Note: the PDK is modified. The flow below ran on ASAP7 with modified .lib files, in which the cells' delays, pin capacitances and power were randomly rescaled. The results are therefore not those of the original ASAP7. The other PDK files (.lef, .gds, wire RC) are unchanged.

File: src/rtl/camera_ctrl_pkg.sv
// Shared types and helpers for the 2x2 pixel camera controller.
// Holds the sequencer state encoding, default exposure limits and the exposure clamp.
package camera_ctrl_pkg;

    typedef enum logic [2:0] {
        IDLE,
        EXPOSE,
        READ_R1,
        READ_GAP,
        READ_R2
    } state_e;

    localparam int EXP_MIN_DEFAULT    = 2;
    localparam int EXP_MAX_DEFAULT    = 30;
    localparam int ROW_CYCLES_DEFAULT = 3;

    // Limits the register value to the exposure range the pixel array can use.
    function automatic logic [4:0] clamp_exp(input logic [4:0] value,
                                             input logic [4:0] lo,
                                             input logic [4:0] hi);
        if (value < lo) begin
            return lo;
        end
        if (value > hi) begin
            return hi;
        end
        return value;
    endfunction

endpackage

File: src/rtl/camera_ctrl_fsm_row_read_seq.sv
// Row readout phase sequencer: counts the cycles a row select is held and
// strobes the ADC in the middle of the row. Reused for both rows.
module row_read_seq #(
    parameter int ROW_CYCLES = 3
) (
    input  logic clk,
    input  logic reset,
    input  logic row_go,
    output logic row_active,
    output logic adc_pulse,
    output logic row_last
);

    localparam int PW = $clog2(ROW_CYCLES);
    localparam logic [PW-1:0] PHASE_LAST = PW'(ROW_CYCLES - 1);
    localparam logic [PW-1:0] PHASE_ADC  = PW'(ROW_CYCLES / 2);

    logic [PW-1:0] phase_q, phase_d;
    logic          active_q, active_d;
    logic          adc_q, adc_d;

    // row_go says a row will be selected next cycle; phase restarts at 0 on each new row.
    always_comb begin
        phase_d  = '0;
        active_d = row_go;
        if (row_go && active_q && (phase_q != PHASE_LAST)) begin
            phase_d = phase_q + PW'(1);
        end
        adc_d = row_go && (phase_d == PHASE_ADC);
    end

    always_ff @(posedge clk) begin
        if (reset) begin
            phase_q  <= '0;
            active_q <= 1'b0;
            adc_q    <= 1'b0;
        end else begin
            phase_q  <= phase_d;
            active_q <= active_d;
            adc_q    <= adc_d;
        end
    end

    assign row_active = active_q;
    assign adc_pulse  = adc_q;
    assign row_last   = (phase_q == PHASE_LAST);

endmodule

File: src/rtl/camera_ctrl_fsm.sv
// Top-level capture sequencer: erase while idle, expose for the clamped
// exposure length, then read row 1, a gap cycle, and row 2.
module camera_ctrl_fsm
    import camera_ctrl_pkg::*;
#(
    parameter int EXP_MIN    = EXP_MIN_DEFAULT,
    parameter int EXP_MAX    = EXP_MAX_DEFAULT,
    parameter int ROW_CYCLES = ROW_CYCLES_DEFAULT
) (
    input  logic       clk,
    input  logic       reset,
    input  logic [4:0] init,
    input  logic       exp_start,
    output logic       erase,
    output logic       expose,
    output logic       nre_1,
    output logic       nre_2,
    output logic       adc,
    output logic       exp_done
);

    state_e     state_q, state_d;
    logic [4:0] exp_cnt_q, exp_cnt_d;
    logic       erase_q, erase_d;
    logic       expose_q, expose_d;
    logic       nre_1_q, nre_1_d;
    logic       nre_2_q, nre_2_d;
    logic       exp_done_q, exp_done_d;

    logic row_go;
    logic row_active;
    logic adc_pulse;
    logic row_last;
    logic row_end;

    assign row_end = row_active && row_last;

    // Outputs are computed from the next state so they register alongside it.
    always_comb begin
        state_d   = state_q;
        exp_cnt_d = exp_cnt_q;
        unique case (state_q)
            IDLE: begin
                if (exp_start) begin
                    state_d   = EXPOSE;
                    exp_cnt_d = clamp_exp(init, 5'(EXP_MIN), 5'(EXP_MAX));
                end
            end
            EXPOSE: begin
                exp_cnt_d = exp_cnt_q - 5'd1;
                if (exp_cnt_q == 5'd1) begin
                    state_d = READ_R1;
                end
            end
            READ_R1: begin
                if (row_end) begin
                    state_d = READ_GAP;
                end
            end
            READ_GAP: state_d = READ_R2;
            READ_R2: begin
                if (row_end) begin
                    state_d = IDLE;
                end
            end
            default: state_d = IDLE;
        endcase

        row_go     = (state_d == READ_R1) || (state_d == READ_R2);
        erase_d    = (state_d == IDLE);
        expose_d   = (state_d == EXPOSE);
        nre_1_d    = (state_d != READ_R1);
        nre_2_d    = (state_d != READ_R2);
        exp_done_d = (state_q == READ_R2) && (state_d == IDLE);
    end

    always_ff @(posedge clk) begin
        if (reset) begin
            state_q    <= IDLE;
            exp_cnt_q  <= 5'd0;
            erase_q    <= 1'b1;
            expose_q   <= 1'b0;
            nre_1_q    <= 1'b1;
            nre_2_q    <= 1'b1;
            exp_done_q <= 1'b0;
        end else begin
            state_q    <= state_d;
            exp_cnt_q  <= exp_cnt_d;
            erase_q    <= erase_d;
            expose_q   <= expose_d;
            nre_1_q    <= nre_1_d;
            nre_2_q    <= nre_2_d;
            exp_done_q <= exp_done_d;
        end
    end

    row_read_seq #(
        .ROW_CYCLES(ROW_CYCLES)
    ) u_row_seq (
        .clk       (clk),
        .reset     (reset),
        .row_go    (row_go),
        .row_active(row_active),
        .adc_pulse (adc_pulse),
        .row_last  (row_last)
    );

    assign erase    = erase_q;
    assign expose   = expose_q;
    assign nre_1    = nre_1_q;
    assign nre_2    = nre_2_q;
    assign adc      = adc_pulse;
    assign exp_done = exp_done_q;

endmodule

File: config.mk
export PLATFORM = asap7
export DESIGN_NAME = camera_ctrl_fsm
export DESIGN_NICKNAME = d
export VERILOG_FILES = /design/src/rtl/camera_ctrl_pkg.sv /design/src/rtl/camera_ctrl_fsm_row_read_seq.sv /design/src/rtl/camera_ctrl_fsm.sv
export SDC_FILE = /design/constraint.sdc
export NUM_CORES = 1
export LEC_CHECK = 0
export BUFFER_PORTS_ARGS = -buffer_cell BUFx4_ASAP7_75t_R
export CELL_PAD_IN_SITES_DETAIL_PLACEMENT = 0
export CELL_PAD_IN_SITES_GLOBAL_PLACEMENT = 2
export CORE_ASPECT_RATIO = 0.9
export CORE_MARGIN = 2.5
export CORE_UTILIZATION = 38
export CORNER = TC
export CTS_BUF_LIST = BUFx8_ASAP7_75t_R
export CTS_CLUSTER_SIZE = 12
export DETAILED_ROUTE_END_ITERATION = 8
export PLACE_DENSITY_LB_ADDON = 0.1
export SLEW_MARGIN = 20
export SYNTH_ARGS = -nofsm -noshare
export SYNTH_HDL_FRONTEND = slang
export SYNTH_SLANG_ARGS = --single-unit
export TC_NLDM_LIB_FILES = /design/modified/asap7sc7p5t_AO_RVT_TT_nldm_211120.lib /design/modified/asap7sc7p5t_INVBUF_RVT_TT_nldm_220122.lib /design/modified/asap7sc7p5t_OA_RVT_TT_nldm_211120.lib /design/modified/asap7sc7p5t_SIMPLE_RVT_TT_nldm_211120.lib /design/modified/asap7sc7p5t_SEQ_RVT_TT_nldm_220123.lib
File: constraint.sdc
# times in ps, capacitances in fF
create_clock -name clk -period 260 [get_ports clk]
set_clock_uncertainty 15 [all_clocks]
set_input_delay 26 -clock clk [delete_from_list [all_inputs] [get_ports clk]]
set_output_delay 26 -clock clk [all_outputs]
set_load 1 [all_outputs]
File: asap7_excerpts/config.mk
# Excerpt of asap7/config.mk
# The design's config.mk overrides what is set with ?=.
export DONT_USE_CELLS          = *x1p*_ASAP7* *xp*_ASAP7*
export DONT_USE_CELLS          += SDF* ICG*
export PLACE_DENSITY ?= 0.60
export MIN_ROUTING_LAYER       ?= M2
export MIN_CLK_ROUTING_LAYER   ?= M4
export MAX_ROUTING_LAYER       ?= M7
File: asap7_excerpts/tech.lef
# Excerpt of asap7/lef/asap7_tech_1x_201209.lef
LAYER M1
  TYPE ROUTING ;
  DIRECTION VERTICAL ;
  PITCH 0.036 ;
  WIDTH 0.018 ;
END M1
LAYER M2
  TYPE ROUTING ;
  DIRECTION HORIZONTAL ;
  WIDTH 0.018 ;
  PITCH 0.045 0.036 ;
END M2
LAYER M3
  TYPE ROUTING ;
  DIRECTION VERTICAL ;
  PITCH 0.036 ;
  WIDTH 0.018 ;
END M3
LAYER M4
  TYPE ROUTING ;
  DIRECTION HORIZONTAL ;
  PITCH 0.048 ;
  WIDTH 0.024 ;
END M4
LAYER M5
  TYPE ROUTING ;
  DIRECTION VERTICAL ;
  PITCH 0.048 ;
  WIDTH 0.024 ;
END M5
LAYER M6
  TYPE ROUTING ;
  DIRECTION HORIZONTAL ;
  PITCH 0.064 ;
  WIDTH 0.032 ;
END M6
LAYER M7
  TYPE ROUTING ;
  DIRECTION VERTICAL ;
  PITCH 0.064 ;
  WIDTH 0.032 ;
  TYPE ROUTING ;
  DIRECTION VERTICAL ;
END M7
# Excerpt of asap7/lef/asap7sc7p5t_28_R_1x_220121a.lef
SITE asap7sc7p5t
  CLASS CORE ;
  SIZE 0.054 BY 0.270 ;
END asap7sc7p5t
File: asap7_excerpts/setRC.tcl
# Excerpt of asap7/setRC.tcl
# Resistance in kohm and capacitance in fF, per um of wire. Final timing uses extracted values instead.
set_layer_rc -layer M2 -resistance 4.62311E-02 -capacitance 1.84542E-01
set_layer_rc -layer M3 -resistance 3.63251E-02 -capacitance 1.53955E-01
set_layer_rc -layer M4 -resistance 2.03083E-02 -capacitance 1.89434E-01
set_layer_rc -layer M5 -resistance 1.93005E-02 -capacitance 1.71593E-01
set_layer_rc -layer M6 -resistance 1.18619E-02 -capacitance 1.76146E-01
set_layer_rc -layer M7 -resistance 1.25311E-02 -capacitance 1.47030E-01
set_wire_rc -signal -resistance 3.23151E-02 -capacitance 1.73323E-01
set_wire_rc -clock -resistance 5.13971E-02 -capacitance 1.44549E-01
File: asap7_excerpts/modified/cells.lib
/* modified .lib (not the original values) */
/* An excerpt, not the whole library; the values are the modified ones that the flow read. Cells:
   for some kinds of gate, the type with the most total area after synthesis (run 1). Some cells of
   the worst setup path after synthesis (run 1) are included. Some of that path's arcs have their
   delay table, with only the index points near the path's slews and loads. Of an arc's conditions,
   only those that set its delay on the path are kept. The other tables are samples, cut to their
   first index points. All files have the units and conditions of the first. Other cells, attributes
   and tables are omitted. */
/* /design/modified/asap7sc7p5t_AO_RVT_TT_nldm_211120.lib (modified) */
library (asap7sc7p5t_AO_RVT_TT_nldm_211120) {
  delay_model : table_lookup;
  capacitive_load_unit (1,ff);
  leakage_power_unit : "1pW";
  time_unit : "1ps";
  voltage_unit : "1V";
  nom_voltage : 0.7;
  lu_table_template (delay_template_7x7_x1) {
    variable_1 : input_net_transition;
    variable_2 : total_output_net_capacitance;
  }
  cell (AO221x1_ASAP7_75t_R) {
    area : 0.1458;
    leakage_power () {
      value : 54.5529;
    }
    pin (Y) {
      direction : output;
      function : "(A1 * A2) + (B1 * B2) + (C)";
      timing () {
        related_pin : "A1";
        timing_sense : positive_unate;
        timing_type : combinational;
        when : "(A2 * !B1 * !B2 * !C)";
        cell_rise (delay_template_7x7_x1) {
          index_1 ("5, 10, 20");
          index_2 ("1.44, 2.88");
          values ( \
            "34.033, 41.3935", \
            "35.6993, 43.0472", \
            "39.3724, 46.7002" \
          );
        }
      }
    }
    pin (A1) {
      direction : input;
      capacitance : 0.410562;
      rise_capacitance : 0.404481;
      fall_capacitance : 0.410562;
    }
    pin (A2) {
      direction : input;
      capacitance : 0.380717;
      rise_capacitance : 0.378791;
      fall_capacitance : 0.380717;
    }
    pin (B1) {
      direction : input;
      capacitance : 0.450517;
      rise_capacitance : 0.450351;
      fall_capacitance : 0.450517;
    }
    pin (B2) {
      direction : input;
      capacitance : 0.42191;
      rise_capacitance : 0.42191;
      fall_capacitance : 0.417082;
    }
    pin (C) {
      direction : input;
      capacitance : 0.419042;
      rise_capacitance : 0.413469;
      fall_capacitance : 0.419042;
    }
  }
}
/* /design/modified/asap7sc7p5t_INVBUF_RVT_TT_nldm_220122.lib (modified) */
library (asap7sc7p5t_INVBUF_RVT_TT_nldm_211120) {
  lu_table_template (delay_template_7x7_x1) {
    variable_1 : input_net_transition;
    variable_2 : total_output_net_capacitance;
  }
  power_lut_template (power_template_7x7_x1) {
    variable_1 : input_transition_time;
    variable_2 : total_output_net_capacitance;
  }
  cell (BUFx2_ASAP7_75t_R) {
    area : 0.0729;
    leakage_power () {
      value : 73.67;
    }
    pin (Y) {
      direction : output;
      function : "A";
      timing () {
        related_pin : "A";
        timing_sense : positive_unate;
        timing_type : combinational;
        cell_rise (delay_template_7x7_x1) {
          index_1 ("5, 10, 20");
          index_2 ("1.44, 2.88");
          values ( \
            "13.1971, 15.7809", \
            "14.5824, 17.1119", \
            "17.0999, 19.6466" \
          );
        }
      }
    }
    pin (A) {
      direction : input;
      capacitance : 0.539622;
      rise_capacitance : 0.539622;
      fall_capacitance : 0.539572;
    }
  }
  cell (INVx1_ASAP7_75t_R) {
    area : 0.04374;
    leakage_power () {
      value : 38.8807;
    }
    pin (Y) {
      direction : output;
      function : "!A";
      timing () {
        related_pin : "A";
        timing_sense : negative_unate;
        timing_type : combinational;
        cell_rise (delay_template_7x7_x1) {
          index_1 ("5, 10");
          index_2 ("0.72, 1.44, 2.88");
          values ( \
            "4.97315, 7.0857, 11.2144", \
            "6.26354, 8.36345, 12.4653" \
          );
        }
      }
      internal_power () {
        related_pin : "A";
        rise_power (power_template_7x7_x1) {
          index_1 ("5, 10, 20");
          index_2 ("0.72, 1.44, 2.88");
          values ( \
            "0.11185, 0.114776, 0.116754", \
            "0.106938, 0.109699, 0.110544", \
            "0.105216, 0.106961, 0.11043" \
          );
        }
      }
    }
    pin (A) {
      direction : input;
      capacitance : 0.458747;
      rise_capacitance : 0.458747;
      fall_capacitance : 0.458539;
    }
  }
}
/* /design/modified/asap7sc7p5t_OA_RVT_TT_nldm_211120.lib (modified) */
library (asap7sc7p5t_OA_RVT_TT_nldm_211120) {
  lu_table_template (delay_template_7x7_x1) {
    variable_1 : input_net_transition;
    variable_2 : total_output_net_capacitance;
  }
  cell (OA21x2_ASAP7_75t_R) {
    area : 0.10206;
    leakage_power () {
      value : 94.2457;
    }
    pin (Y) {
      direction : output;
      function : "(A1 * B) + (A2 * B)";
      timing () {
        related_pin : "A1";
        timing_sense : positive_unate;
        timing_type : combinational;
        cell_rise (delay_template_7x7_x1) {
          index_1 ("5, 10, 20");
          index_2 ("1.44, 2.88, 5.76");
          values ( \
            "16.4072, 19.2759, 24.255", \
            "17.5902, 20.457, 25.4299", \
            "20.1652, 22.9884, 27.97" \
          );
        }
      }
    }
    pin (A1) {
      direction : input;
      capacitance : 0.482575;
      rise_capacitance : 0.476016;
      fall_capacitance : 0.482575;
    }
    pin (A2) {
      direction : input;
      capacitance : 0.508855;
      rise_capacitance : 0.508014;
      fall_capacitance : 0.508855;
    }
    pin (B) {
      direction : input;
      capacitance : 0.498209;
      rise_capacitance : 0.498209;
      fall_capacitance : 0.491647;
    }
  }
}
/* /design/modified/asap7sc7p5t_SIMPLE_RVT_TT_nldm_211120.lib (modified) */
library (asap7sc7p5t_SIMPLE_RVT_TT_nldm_211120) {
  lu_table_template (delay_template_7x7_x1) {
    variable_1 : input_net_transition;
    variable_2 : total_output_net_capacitance;
  }
  power_lut_template (power_template_7x7_x1) {
    variable_1 : input_transition_time;
    variable_2 : total_output_net_capacitance;
  }
  cell (AND3x1_ASAP7_75t_R) {
    area : 0.08748;
    leakage_power () {
      value : 59.4484;
    }
    pin (Y) {
      direction : output;
      function : "(A * B * C)";
      timing () {
        related_pin : "C";
        timing_sense : positive_unate;
        timing_type : combinational;
        cell_rise (delay_template_7x7_x1) {
          index_1 ("10, 20");
          index_2 ("0.72, 1.44");
          values ( \
            "24.5272, 28.307", \
            "26.2962, 30.066" \
          );
        }
      }
      internal_power () {
        related_pin : "C";
        rise_power (power_template_7x7_x1) {
          index_1 ("5, 10");
          index_2 ("0.72, 1.44, 2.88");
          values ( \
            "0.0855733, 0.0893062, 0.0933183", \
            "0.0827593, 0.0863211, 0.0903573" \
          );
        }
      }
    }
    pin (A) {
      direction : input;
      capacitance : 0.477702;
      rise_capacitance : 0.477173;
      fall_capacitance : 0.477702;
    }
    pin (B) {
      direction : input;
      capacitance : 0.447942;
      rise_capacitance : 0.447942;
      fall_capacitance : 0.438292;
    }
    pin (C) {
      direction : input;
      capacitance : 0.447355;
      rise_capacitance : 0.447355;
      fall_capacitance : 0.436814;
    }
  }
  cell (AND3x4_ASAP7_75t_R) {
    area : 0.20412;
    pin (Y) {
      direction : output;
      function : "(A * B * C)";
      timing () {
        related_pin : "B";
        timing_sense : positive_unate;
        timing_type : combinational;
        cell_rise (delay_template_7x7_x1) {
          index_1 ("40, 80, 160");
          index_2 ("2.88, 5.76");
          values ( \
            "35.8443, 40.1154", \
            "42.6427, 47.0419", \
            "51.6068, 56.2197" \
          );
        }
      }
    }
    pin (A) {
      direction : input;
      capacitance : 0.805878;
      rise_capacitance : 0.804731;
      fall_capacitance : 0.805878;
    }
    pin (B) {
      direction : input;
      capacitance : 0.771803;
      rise_capacitance : 0.771803;
      fall_capacitance : 0.742261;
    }
    pin (C) {
      direction : input;
      capacitance : 0.797681;
      rise_capacitance : 0.797681;
      fall_capacitance : 0.767281;
    }
  }
  cell (AND4x2_ASAP7_75t_R) {
    area : 0.11664;
    pin (Y) {
      direction : output;
      function : "(A * B * C * D)";
      timing () {
        related_pin : "C";
        timing_sense : positive_unate;
        timing_type : combinational;
        cell_rise (delay_template_7x7_x1) {
          index_1 ("20, 40");
          index_2 ("1.44, 2.88");
          values ( \
            "38.6711, 43.4568", \
            "42.224, 47.0003" \
          );
        }
      }
    }
    pin (A) {
      direction : input;
      capacitance : 0.481223;
      rise_capacitance : 0.480439;
      fall_capacitance : 0.481223;
    }
    pin (B) {
      direction : input;
      capacitance : 0.446436;
      rise_capacitance : 0.446436;
      fall_capacitance : 0.43758;
    }
    pin (C) {
      direction : input;
      capacitance : 0.444433;
      rise_capacitance : 0.444433;
      fall_capacitance : 0.434512;
    }
    pin (D) {
      direction : input;
      capacitance : 0.458311;
      rise_capacitance : 0.458311;
      fall_capacitance : 0.448034;
    }
  }
  cell (NAND3x1_ASAP7_75t_R) {
    area : 0.16038;
    leakage_power () {
      value : 109.967;
    }
    pin (Y) {
      direction : output;
      function : "(!A) + (!B) + (!C)";
      timing () {
        related_pin : "A";
        timing_sense : negative_unate;
        timing_type : combinational;
        cell_rise (delay_template_7x7_x1) {
          index_1 ("5, 10");
          index_2 ("0.72, 1.44");
          values ( \
            "7.77573, 10.3296", \
            "9.08664, 11.6551" \
          );
        }
      }
    }
    pin (A) {
      direction : input;
      capacitance : 1.31945;
      rise_capacitance : 1.31834;
      fall_capacitance : 1.31945;
    }
    pin (B) {
      direction : input;
      capacitance : 1.28554;
      rise_capacitance : 1.28554;
      fall_capacitance : 1.23131;
    }
    pin (C) {
      direction : input;
      capacitance : 1.23216;
      rise_capacitance : 1.23216;
      fall_capacitance : 1.17282;
    }
  }
  cell (NOR3x1_ASAP7_75t_R) {
    area : 0.16038;
    leakage_power () {
      value : 64.6433;
    }
    pin (Y) {
      direction : output;
      function : "(!A * !B * !C)";
      timing () {
        related_pin : "A";
        timing_sense : negative_unate;
        timing_type : combinational;
        cell_rise (delay_template_7x7_x1) {
          index_1 ("5, 10");
          index_2 ("0.72, 1.44");
          values ( \
            "7.42231, 9.84239", \
            "8.51318, 11.0004" \
          );
        }
      }
    }
    pin (A) {
      direction : input;
      capacitance : 1.09215;
      rise_capacitance : 1.09215;
      fall_capacitance : 1.08959;
    }
    pin (B) {
      direction : input;
      capacitance : 1.06091;
      rise_capacitance : 1.01839;
      fall_capacitance : 1.06091;
    }
    pin (C) {
      direction : input;
      capacitance : 1.02522;
      rise_capacitance : 0.978196;
      fall_capacitance : 1.02522;
    }
  }
  cell (OR3x1_ASAP7_75t_R) {
    area : 0.08748;
    leakage_power () {
      value : 54.3326;
    }
    pin (Y) {
      direction : output;
      function : "(A) + (B) + (C)";
      timing () {
        related_pin : "A";
        timing_sense : positive_unate;
        timing_type : combinational;
        cell_rise (delay_template_7x7_x1) {
          index_1 ("5, 10");
          index_2 ("0.72, 1.44, 2.88");
          values ( \
            "16.2317, 19.9653, 27.0605", \
            "18.2761, 22.0026, 29.109" \
          );
        }
      }
    }
    pin (A) {
      direction : input;
      capacitance : 0.514613;
      rise_capacitance : 0.514613;
      fall_capacitance : 0.512788;
    }
    pin (B) {
      direction : input;
      capacitance : 0.481164;
      rise_capacitance : 0.471316;
      fall_capacitance : 0.481164;
    }
    pin (C) {
      direction : input;
      capacitance : 0.481413;
      rise_capacitance : 0.470647;
      fall_capacitance : 0.481413;
    }
  }
}
/* /design/modified/asap7sc7p5t_SEQ_RVT_TT_nldm_220123.lib (modified) */
library (asap7sc7p5t_SEQ_RVT_TT_nldm_220123) {
  lu_table_template (delay_template_7x7) {
    variable_1 : input_net_transition;
    variable_2 : total_output_net_capacitance;
  }
  power_lut_template (passive_power_template_7x1) {
    variable_1 : input_transition_time;
  }
  cell (DFFHQNx1_ASAP7_75t_R) {
    area : 0.2916;
    leakage_power () {
      value : 112.571;
    }
    pin (QN) {
      direction : output;
      function : "IQN";
      timing () {
        related_pin : "CLK";
        timing_sense : non_unate;
        timing_type : rising_edge;
        cell_rise (delay_template_7x7) {
          index_1 ("5, 10");
          index_2 ("1.44, 2.88, 5.76");
          values ( \
            "53.8288, 62.0827, 75.9226", \
            "55.6293, 63.8849, 77.7229" \
          );
        }
      }
    }
    pin (CLK) {
      direction : input;
      capacitance : 0.384536;
      rise_capacitance : 0.384318;
      fall_capacitance : 0.384536;
      internal_power () {
        when : "(!D * !QN)";
        fall_power (passive_power_template_7x1) {
          index_1 ("5, 10");
          values ( \
            "0.464808, 0.462028" \
          );
        }
      }
    }
    pin (D) {
      direction : input;
      capacitance : 0.452646;
      rise_capacitance : 0.452646;
      fall_capacitance : 0.450122;
    }
    ff (IQN,IQNN) {
      clocked_on : "CLK";
      next_state : "!D";
    }
  }
}
The following results are with the modified .lib, not the original.
Use of the excerpt's cells after synthesis (run 1)
- instances and area (library cell ; count ; area (µm²)):
    DFFHQNx1 ; 16 ; 4.666
    AND3x1 ; 8 ; 0.700
    INVx1 ; 16 ; 0.700
    AO221x1 ; 3 ; 0.437
    OR3x1 ; 5 ; 0.437
    OA21x2 ; 4 ; 0.408
    NOR3x1 ; 2 ; 0.321
    AND4x2 ; 2 ; 0.233
    BUFx2 ; 3 ; 0.219
    AND3x4 ; 1 ; 0.204
    NAND3x1 ; 1 ; 0.160
    types not in the excerpt (18) ; 34 ; 3.776
    total ; 95 ; 12.262

Worst setup path after synthesis (run 1), arc by arc
Ideal clock, no wire load.
- kind: flip-flop to flip-flop
- clock arrival at the launching flip-flop: 0.0 ps
- arcs (library cell ; timing arc ; transitions ; input transition (ps) ; fanout ; load (fF) ; arc delay (ps) ; output arrival (ps)):
    DFFHQNx1 ; CLK to QN ; rise to rise ; 0.0 ; 5 ; 3.39 ; 62.7 ; 62.7
    AND3x4 ; B to Y ; rise to rise ; 43.0 ; 4 ; 2.75 ; 36.2 ; 98.9
    AND3x1 ; C to Y ; rise to rise ; 14.9 ; 1 ; 0.40 ; 23.7 ; 122.6
    AO221x1 ; A1 to Y ; rise to rise ; 11.1 ; 3 ; 1.72 ; 37.5 ; 160.1
    AND4x2 ; C to Y ; rise to rise ; 24.9 ; 1 ; 0.45 ; 36.3 ; 196.4
- data arrival time: 196.4 ps
- required time: 223.7 ps
- setup slack: 27.3 ps

The following results are with the modified .lib, not the original.
==> qor.yml, run 1 <==
r2r_setup_slack_ps: 29
ir_drop_mv: 2.48
regMostFlops: "exp_cnt_q"
dp_hpwl_microns: 186
p_sw_uw: 45.8
die-area_sq_um: 114
multi_input_area_sq_um: 6.53
setup_viol: 0
ant_nets: 0
fin_crit_sh: 0.888
crit_required_ps: 265
power.leakage_nw: 6.97
wl_per_cell_microns: 1.52
max_slew_margin: 0.811
wirelength_microns: 226
synth_compound_area_frac: 0.240
period_needed_ps: 231
drc: 0
hold_viol: 0
synthAdderAreaFrac: 0
start_util: 0.402
die_height_microns: 10.4
cts_htree_levels: 1
layout-drive-gt1-share: 0.306
largest_reg_flops: 5
fp-row-count: 19
yosysSeqAreaShare: 0.380
insertion_delay_ps: 33
syn-cell-area_sq_um: 12.3
yosys_warnings: 1
rsz0062_at_grt: "no"
clkPwrFrac: 0.325
core_area_sq_um: 30.5
cp_max_fo: 10
via_count: 887
area_growth_pct: 25.1
numPortBuffers: 13
post_synth_and_or_nand_nor_area_fraction: 0.293
crit_arrival_ps: 235
dr.pass1.iters: 2
async_flop_share: 0
wl_m4_microns: 25
n_antenna_cell: 0
p_seq_frac: 0.445
numClockSinks: 16
startpoint_type: "register"
synth_flop_cell: "DFFHQNx1"
avgViaCountPerCell: 5.95
layout_common_cells: "16 x INVx1, 16 x DFFHQNx1, 13 x BUFx4"
synth.distinct_cells: 29
synth_comb_area_leader: "simple AND/OR/NAND/NOR gates"
synth_seq_cells: 16
first_iter_violations: 15
netlist_instances: 95
final_max_slew_viol_count: 0
hp-class: "input pin to register"
p_sw_frac: 0.285
gr-total-overflow: 0
crit_type: "register to register"
grt_pass1_wl_microns: 369
tns_ps: 0
globalplace.congestion: 0.473
status: "complete, no violations"
clk_path_buf_depth: 2
drv_cap: 0
wl_m3_microns: 92
num-fill-cells: 162
internal_power_uw: 115
synth_xor_area_frac: 0
syn_nets: 103
numCtsBuffers: 3
clk_pin_slew_worst_paths_ps: 9
cp-end-kind: "register"
final_nets: 120
reg.largest.list: "exp_cnt_q (5), state_q (3), u_row_seq.phase_q (2)"
power.density_nw_per_um2: 10500
hold_ws_ps: 4.47
wl_m2_microns: 96
grt_pass1_vias: 790
boundaryPins: 14
syn_area_per_cell_sq_um: 0.129
worstMarginPinSlew_ps: 60.5
fp.dieW_microns: 11.0
grtUsageTotal: 0.0251
combPwrFrac: 0.230
cts_tree: "done"
cts-root-buf: "BUFx8"
area.sequential_sq_um: 4.67
max_freq_mhz: 4330
grt_max_degree: 14
==> cell families after synthesis <==
family	Yosys count
compound gates	23
simple gates	35
buf+inv	21
flops	16
==> Yosys cell counts (all sizes together), types with 3 or more instances <==
cell type | instances | area share
AND2 | 4 | 0.029
AND3 | 9 | 0.074
AND4 | 6 | 0.052
AO221 | 3 | 0.036
AO32 | 3 | 0.029
AOI21 | 3 | 0.029
BUF | 4 | 0.025
DFFHQN | 16 | 0.38
INV | 17 | 0.062
NOR2 | 3 | 0.021
OA21 | 4 | 0.033
OR3 | 5 | 0.036
==> layout make-up <==
type                            count  share of cell area
Clock buffer                        4              0.0456
Multi-Input combinational cell     58               0.426
Inverter                           17              0.0494
Sequential cell                    16               0.304
Timing Repair Buffer               16               0.103
Tap cell                           38              0.0722
==> metal layers <==
metal,global-route usage,vias up,part of all wire
M1,-,375,-
M5,0.0106,0,0.053
M3,0.0364,45,0.41
M6,0,0,0
M2,0.0583,458,0.42
M7,0,-,0
M4,0.0195,9,0.11
==> final timing paths <==
path                              from                         endpoint  depth (start not counted)
min                              reset            state_q[1]$_SDFF_PP0_                          3
max              state_q[2]$_SDFF_PP0_  u_row_seq.phase_q[1]$_SDFF_PP0_                          4
max reg2reg      state_q[2]$_SDFF_PP0_  u_row_seq.phase_q[1]$_SDFF_PP0_                          4
min reg2reg  exp_cnt_q[3]$_SDFFE_PP0P_        exp_cnt_q[3]$_SDFFE_PP0P_                          3
==> power groups by stage <==
stage          logic (mW)  clock network [mW]  registers, mW
2_1_floorplan      0.0292                   0         0.0725
3_3_place_gp       0.0372                   0         0.0727
3_5_place_dp       0.0368                   0         0.0727
4_1_cts            0.0373              0.0533         0.0715
5_1_grt            0.0396              0.0554         0.0719
6_report           0.0369              0.0521         0.0715
==> critical path, stage by stage, from the launching register on <==
cell	delay, ps
DFFHQNx1	73
INVx1	20
AND3x1	32
AO221x1	40
AND4x2	37
==> metrics by stage <==
step | util | power [mW] | instance area, sq um | std cells | setup slack [ps]
6_report | 0.503 | 0.160 | 15.3 | 149 | 29.2
5_1_grt | 0.503 | 0.167 | 15.3 | 149 | 22.8
4_1_cts | 0.503 | 0.162 | 15.3 | 149 | 28.9
3_5_place_dp | 0.478 | 0.110 | 14.6 | 144 | 23.8
3_3_place_gp | 0.478 | 0.110 | 14.6 | 144 | 29.8
2_1_floorplan | - | 0.102 | 12.3 | 95 | 27.3
==> repair_timing <==
action                                 CTS  global route
resized for setup                        0             0
hold buffers                             1             0
setup buffers                            0             0
endpoints found under the hold margin    4             0
No activity file was read; power rests on OpenSTA's default activity.
==> run 2, diff against run 1 <==
--- a/config.mk
+++ b/config.mk
@@ -9,7 +9,6 @@
 export CELL_PAD_IN_SITES_DETAIL_PLACEMENT = 0
 export CELL_PAD_IN_SITES_GLOBAL_PLACEMENT = 2
 export CORE_ASPECT_RATIO = 0.9
-export CORE_MARGIN = 2.5
 export CORE_UTILIZATION = 38
 export CORNER = TC
 export CTS_BUF_LIST = BUFx8_ASAP7_75t_R
The following results are with the modified .lib, not the original.
==> qor.yml, run 2 (synthesis gave the netlist of run 1 again) <==
status: "complete, no violations"
crit_arrival_ps: 234
dp_hpwl_microns: 172
setup_ws_ps: 30.1
p_sw_uw: 46.3
fin_crit_sh: 0.884
dr.pass1.iters: 2
period_needed_ps: 230
cp_max_fo: 10
layout_common_cells: "16 x INVx1, 16 x DFFHQNx1, 13 x BUFx4"
crit_type: "register to register"
cts_setup_buffers: 0
layoutNonFillerInstCount: 149
ant_nets: 0
grtUsageTotal: 0.0480
internal_power_uw: 115
via_count: 902
boundaryPins: 14
worst-path-buf-inv: 1
layout-drive-gt1-share: 0.306
finish.utilization: 0.503
p_sw_frac: 0.288
first_iter_violations: 21
max_freq_mhz: 4350
startpoint_type: "register"
rsz0062_at_grt: "no"
cts-root-buf: "BUFx8"
combPwrFrac: 0.231
max_slew_margin: 0.806
ctsResizeCount: 0
cts_tree: "done"
pre_cts_slack_ps: 25.4
holdBufCountCts: 1
crit_path_start: "state_q[2]$_SDFF_PP0_"
tns_ps: 0
die-area_sq_um: 59.0
core_area_sq_um: 30.5
insertion_delay_ps: 33
worstMarginPinSlew_ps: 62.2
power_uw: 161
globalplace.congestion: 0.481
grt_max_degree: 14
post_dp_cell_area_sq_um: 14.6
design_area_sq_um: 15.3
drv_cap: 0
numPortBuffers: 13
critPathMaxStageDelay_ps: 73
n_antenna_cell: 0
wl_per_cell_microns: 1.47
numClockSinks: 16
fp-row-count: 19
dp.cells: 144
r2r-start: "state_q[2]$_SDFF_PP0_"
cp-end-kind: "register"
gr-total-overflow: 0
ir_drop_mv: 2.59
setup_viol: 0
hold_ws_ps: 4.35
cts_htree_levels: 1
path_cells: "INVx1 -> AND3x1 -> AO221x1 -> AND4x2"
wirelength_microns: 219
crit_required_ps: 264
clk_pin_slew_worst_paths_ps: 10
final_max_slew_viol_count: 0
numCtsBuffers: 3
area_growth_pct: 25.1
power.leakage_nw: 6.97
grt_pass1_wl_microns: 358
grt_pass1_vias: 893
clk_path_buf_depth: 2
cpMaxStageDelayCell: "DFFHQNx1"
p_seq_frac: 0.444
hold_viol: 0
fp.dieW_microns: 7.99
drc: 0
hp-class: "input pin to register"
regMostFlops: "exp_cnt_q"
power.density_nw_per_um2: 10500
final_nets: 120
hold_start: "reset"
die_height_microns: 7.39
largest_reg_flops: 5
start_util: 0.402
crit_family: "flip-flops"
reg.largest.list: "exp_cnt_q (5), state_q (3), u_row_seq.phase_q (2)"
avgViaCountPerCell: 6.05
clkPwrFrac: 0.325
==> run 2: worst reg2reg max path: cells and delay by family (launching register included) <==
family          cells  stage delay (ps)
flops               1               73
simple gates        2               69
compound gates      1               39
buf+inv             1               20
==> run 2: power by group through the flow <==
stage	Combinational [mW]	Sequential (mW)	Clock (mW)
CTS	0.0373	0.0716	0.0536
finish	0.0372	0.0715	0.0523
floorplan	0.0292	0.0725	0
global route	0.0392	0.0719	0.0551
detailed placement	0.0368	0.0728	0
global placement	0.0371	0.0727	0
==> run 2: per-layer routing <==
| layer | global-route usage | up-vias | routed length (microns) |
|---|---|---|---|
| M4 | 0.0239 | 9 | 18 |
| M2 | 0.109 | 477 | 99 |
| M6 | 0 | 0 | 0 |
| M1 | - | 375 | - |
| M5 | 0.0103 | 0 | 6 |
| M7 | 0 | - | 0 |
| M3 | 0.0896 | 41 | 94 |
==> run 2: final cells by class <==
type / instances / area, sq um
clock buffer: 4 / 0.700
multi-input combinational: 58 / 6.53
inverter: 17 / 0.758
timing repair buffer: 16 / 1.57
fill: 169 / 15.1
tap: 38 / 1.11
sequential: 16 / 4.67
==> run 2: path summary, 6_finish.rpt <==
kind                                           to  slack, ps  cells past startpoint
setup / recovery  u_row_seq.phase_q[0]$_SDFF_PP0_         30                      4
hold / removal              state_q[1]$_SDFF_PP0_          4                      3
setup reg to reg  u_row_seq.phase_q[0]$_SDFF_PP0_         30                      4
hold reg to reg         exp_cnt_q[1]$_SDFFE_PP0P_         59                      2
==> run 3, diff against run 2 <==
--- a/config.mk
+++ b/config.mk
@@ -9,7 +9,7 @@
 export CELL_PAD_IN_SITES_DETAIL_PLACEMENT = 0
 export CELL_PAD_IN_SITES_GLOBAL_PLACEMENT = 2
 export CORE_ASPECT_RATIO = 0.9
-export CORE_UTILIZATION = 38
+export CORE_UTILIZATION = 25
 export CORNER = TC
 export CTS_BUF_LIST = BUFx8_ASAP7_75t_R
 export CTS_CLUSTER_SIZE = 12
The following results are with the modified .lib, not the original.
==> qor.yml, run 3 (synthesis gave the netlist of run 1 again) <==
drv_cap: 0
grtUsageTotal: 0.0379
numClockSinks: 16
n_antenna_cell: 0
regMostFlops: "exp_cnt_q"
cts_tree: "done"
area_growth_pct: 28.9
insertion_delay_ps: 33
power_uw: 163
cts-root-buf: "BUFx8"
setup_viol: 0
grt_pass1_wl_microns: 385
status: "complete, no violations"
die-area_sq_um: 81.1
period_needed_ps: 234
core_area_sq_um: 47.6
layout-drive-gt1-share: 0.319
cp_max_fo: 9
avgViaCountPerCell: 5.85
boundaryPins: 14
cts_htree_levels: 1
numCtsBuffers: 3
globalplace.congestion: 0.477
startpoint_type: "register"
critPathMaxStageDelay_ps: 75
fp.dieW_microns: 9.38
ant_nets: 0
dp_hpwl_microns: 181
reg.largest.list: "exp_cnt_q (5), state_q (3), u_row_seq.phase_q (2)"
grt_pass1_vias: 850
worstMarginPinSlew_ps: 60.9
clk_path_buf_depth: 2
drc: 0
final_max_slew_viol_count: 0
rsz0062_at_grt: "no"
crit_arrival_ps: 246
gr-total-overflow: 0
fin_crit_sh: 0.900
die_height_microns: 8.64
power.leakage_nw: 7.14
crit_type: "register to register"
grt_max_degree: 13
first_iter_violations: 28
ctsResizeCount: 0
cp-end-kind: "register"
tns_ps: 0
dr.pass1.iters: 2
largest_reg_flops: 5
hold_viol: 0
crit_required_ps: 272
power.density_nw_per_um2: 10300
numPortBuffers: 13
max_freq_mhz: 4280
ir_drop_mv: 2.32
cpMaxStageDelayCell: "DFFHQNx1"
hp-class: "input pin to register"
finish.utilization: 0.332
start_util: 0.258
path_cells: "AND4x1 -> AOI221x1 -> AO22x1"
via_count: 942
wl_per_cell_microns: 1.49
max_slew_margin: 0.810
fp-row-count: 24
final_nets: 122
wirelength_microns: 240
layout_common_cells: "16 x INVx1, 16 x DFFHQNx1, 13 x BUFx4"
clk_pin_slew_worst_paths_ps: 10
-- run 3: worst max-delay path, delay by kind of cell (launching register included) --
kind	cells	cell delay (ps)
compound gates	2	81
simple gates	1	57
flops	1	75
-- run 3: stage by stage --
step                instance area [sq um]  std cells  worst slack (ps)  hold WS, ps
finish                               15.8        161              26.1         4.06
global route                         15.8        161              20.5         4.82
CTS                                  15.8        161              30.0         4.62
detailed placement                   15.0        156              27.2         29.5
global placement                     15.0        156              26.9         29.2
floorplan                            12.3         95              27.3         19.0
-- run 3: power breakdown --
part | switching [mW] | internal, mW | leakage [nW]
clock network | 0.0228 | 0.0312 | 0.516
registers | 0.00460 | 0.0669 | 1.74
logic | 0.0208 | 0.0167 | 4.88
total | 0.0482 | 0.115 | 7.14
-- run 3: final cells by class --
| type | instances | area (sq um) |
|---|---|---|
| fill | 234 | 31.8 |
| multi-input combinational | 58 | 6.53 |
| sequential | 16 | 4.67 |
| timing repair buffer | 18 | 1.75 |
| tap | 48 | 1.40 |
| inverter | 17 | 0.758 |
| clock buffer | 4 | 0.700 |
-- run 3: worst paths after layout --
check / start / endpoint / slack (ps) / cells past startpoint
setup / recovery: state_q[1]$_SDFF_PP0_ / u_row_seq.row_active$_SDFF_PP0_ / 26 / 3
hold / removal: reset / exp_cnt_q[3]$_SDFFE_PP0P_ / 4 / 3
setup reg to reg: state_q[1]$_SDFF_PP0_ / u_row_seq.row_active$_SDFF_PP0_ / 26 / 3
hold reg to reg: exp_cnt_q[1]$_SDFFE_PP0P_ / exp_cnt_q[1]$_SDFFE_PP0P_ / 59 / 2
-- run 3: repair_timing --
item                                    in CTS  in global routing
endpoints found under the setup margin       0                  0
hold buffers                                 1                  0
setup buffers                                0                  0
endpoints found under the hold margin        4                  0
-- run 3: metal layers --
metal,wire length (microns),up-vias,part of all wire,global-route usage
M7,0,-,0,0
M6,0,0,0,0
M5,10,0,0.042,0.0173
M4,18,12,0.075,0.0167
M3,108,47,0.45,0.0640
M2,103,504,0.43,0.0888
M1,-,379,-,-
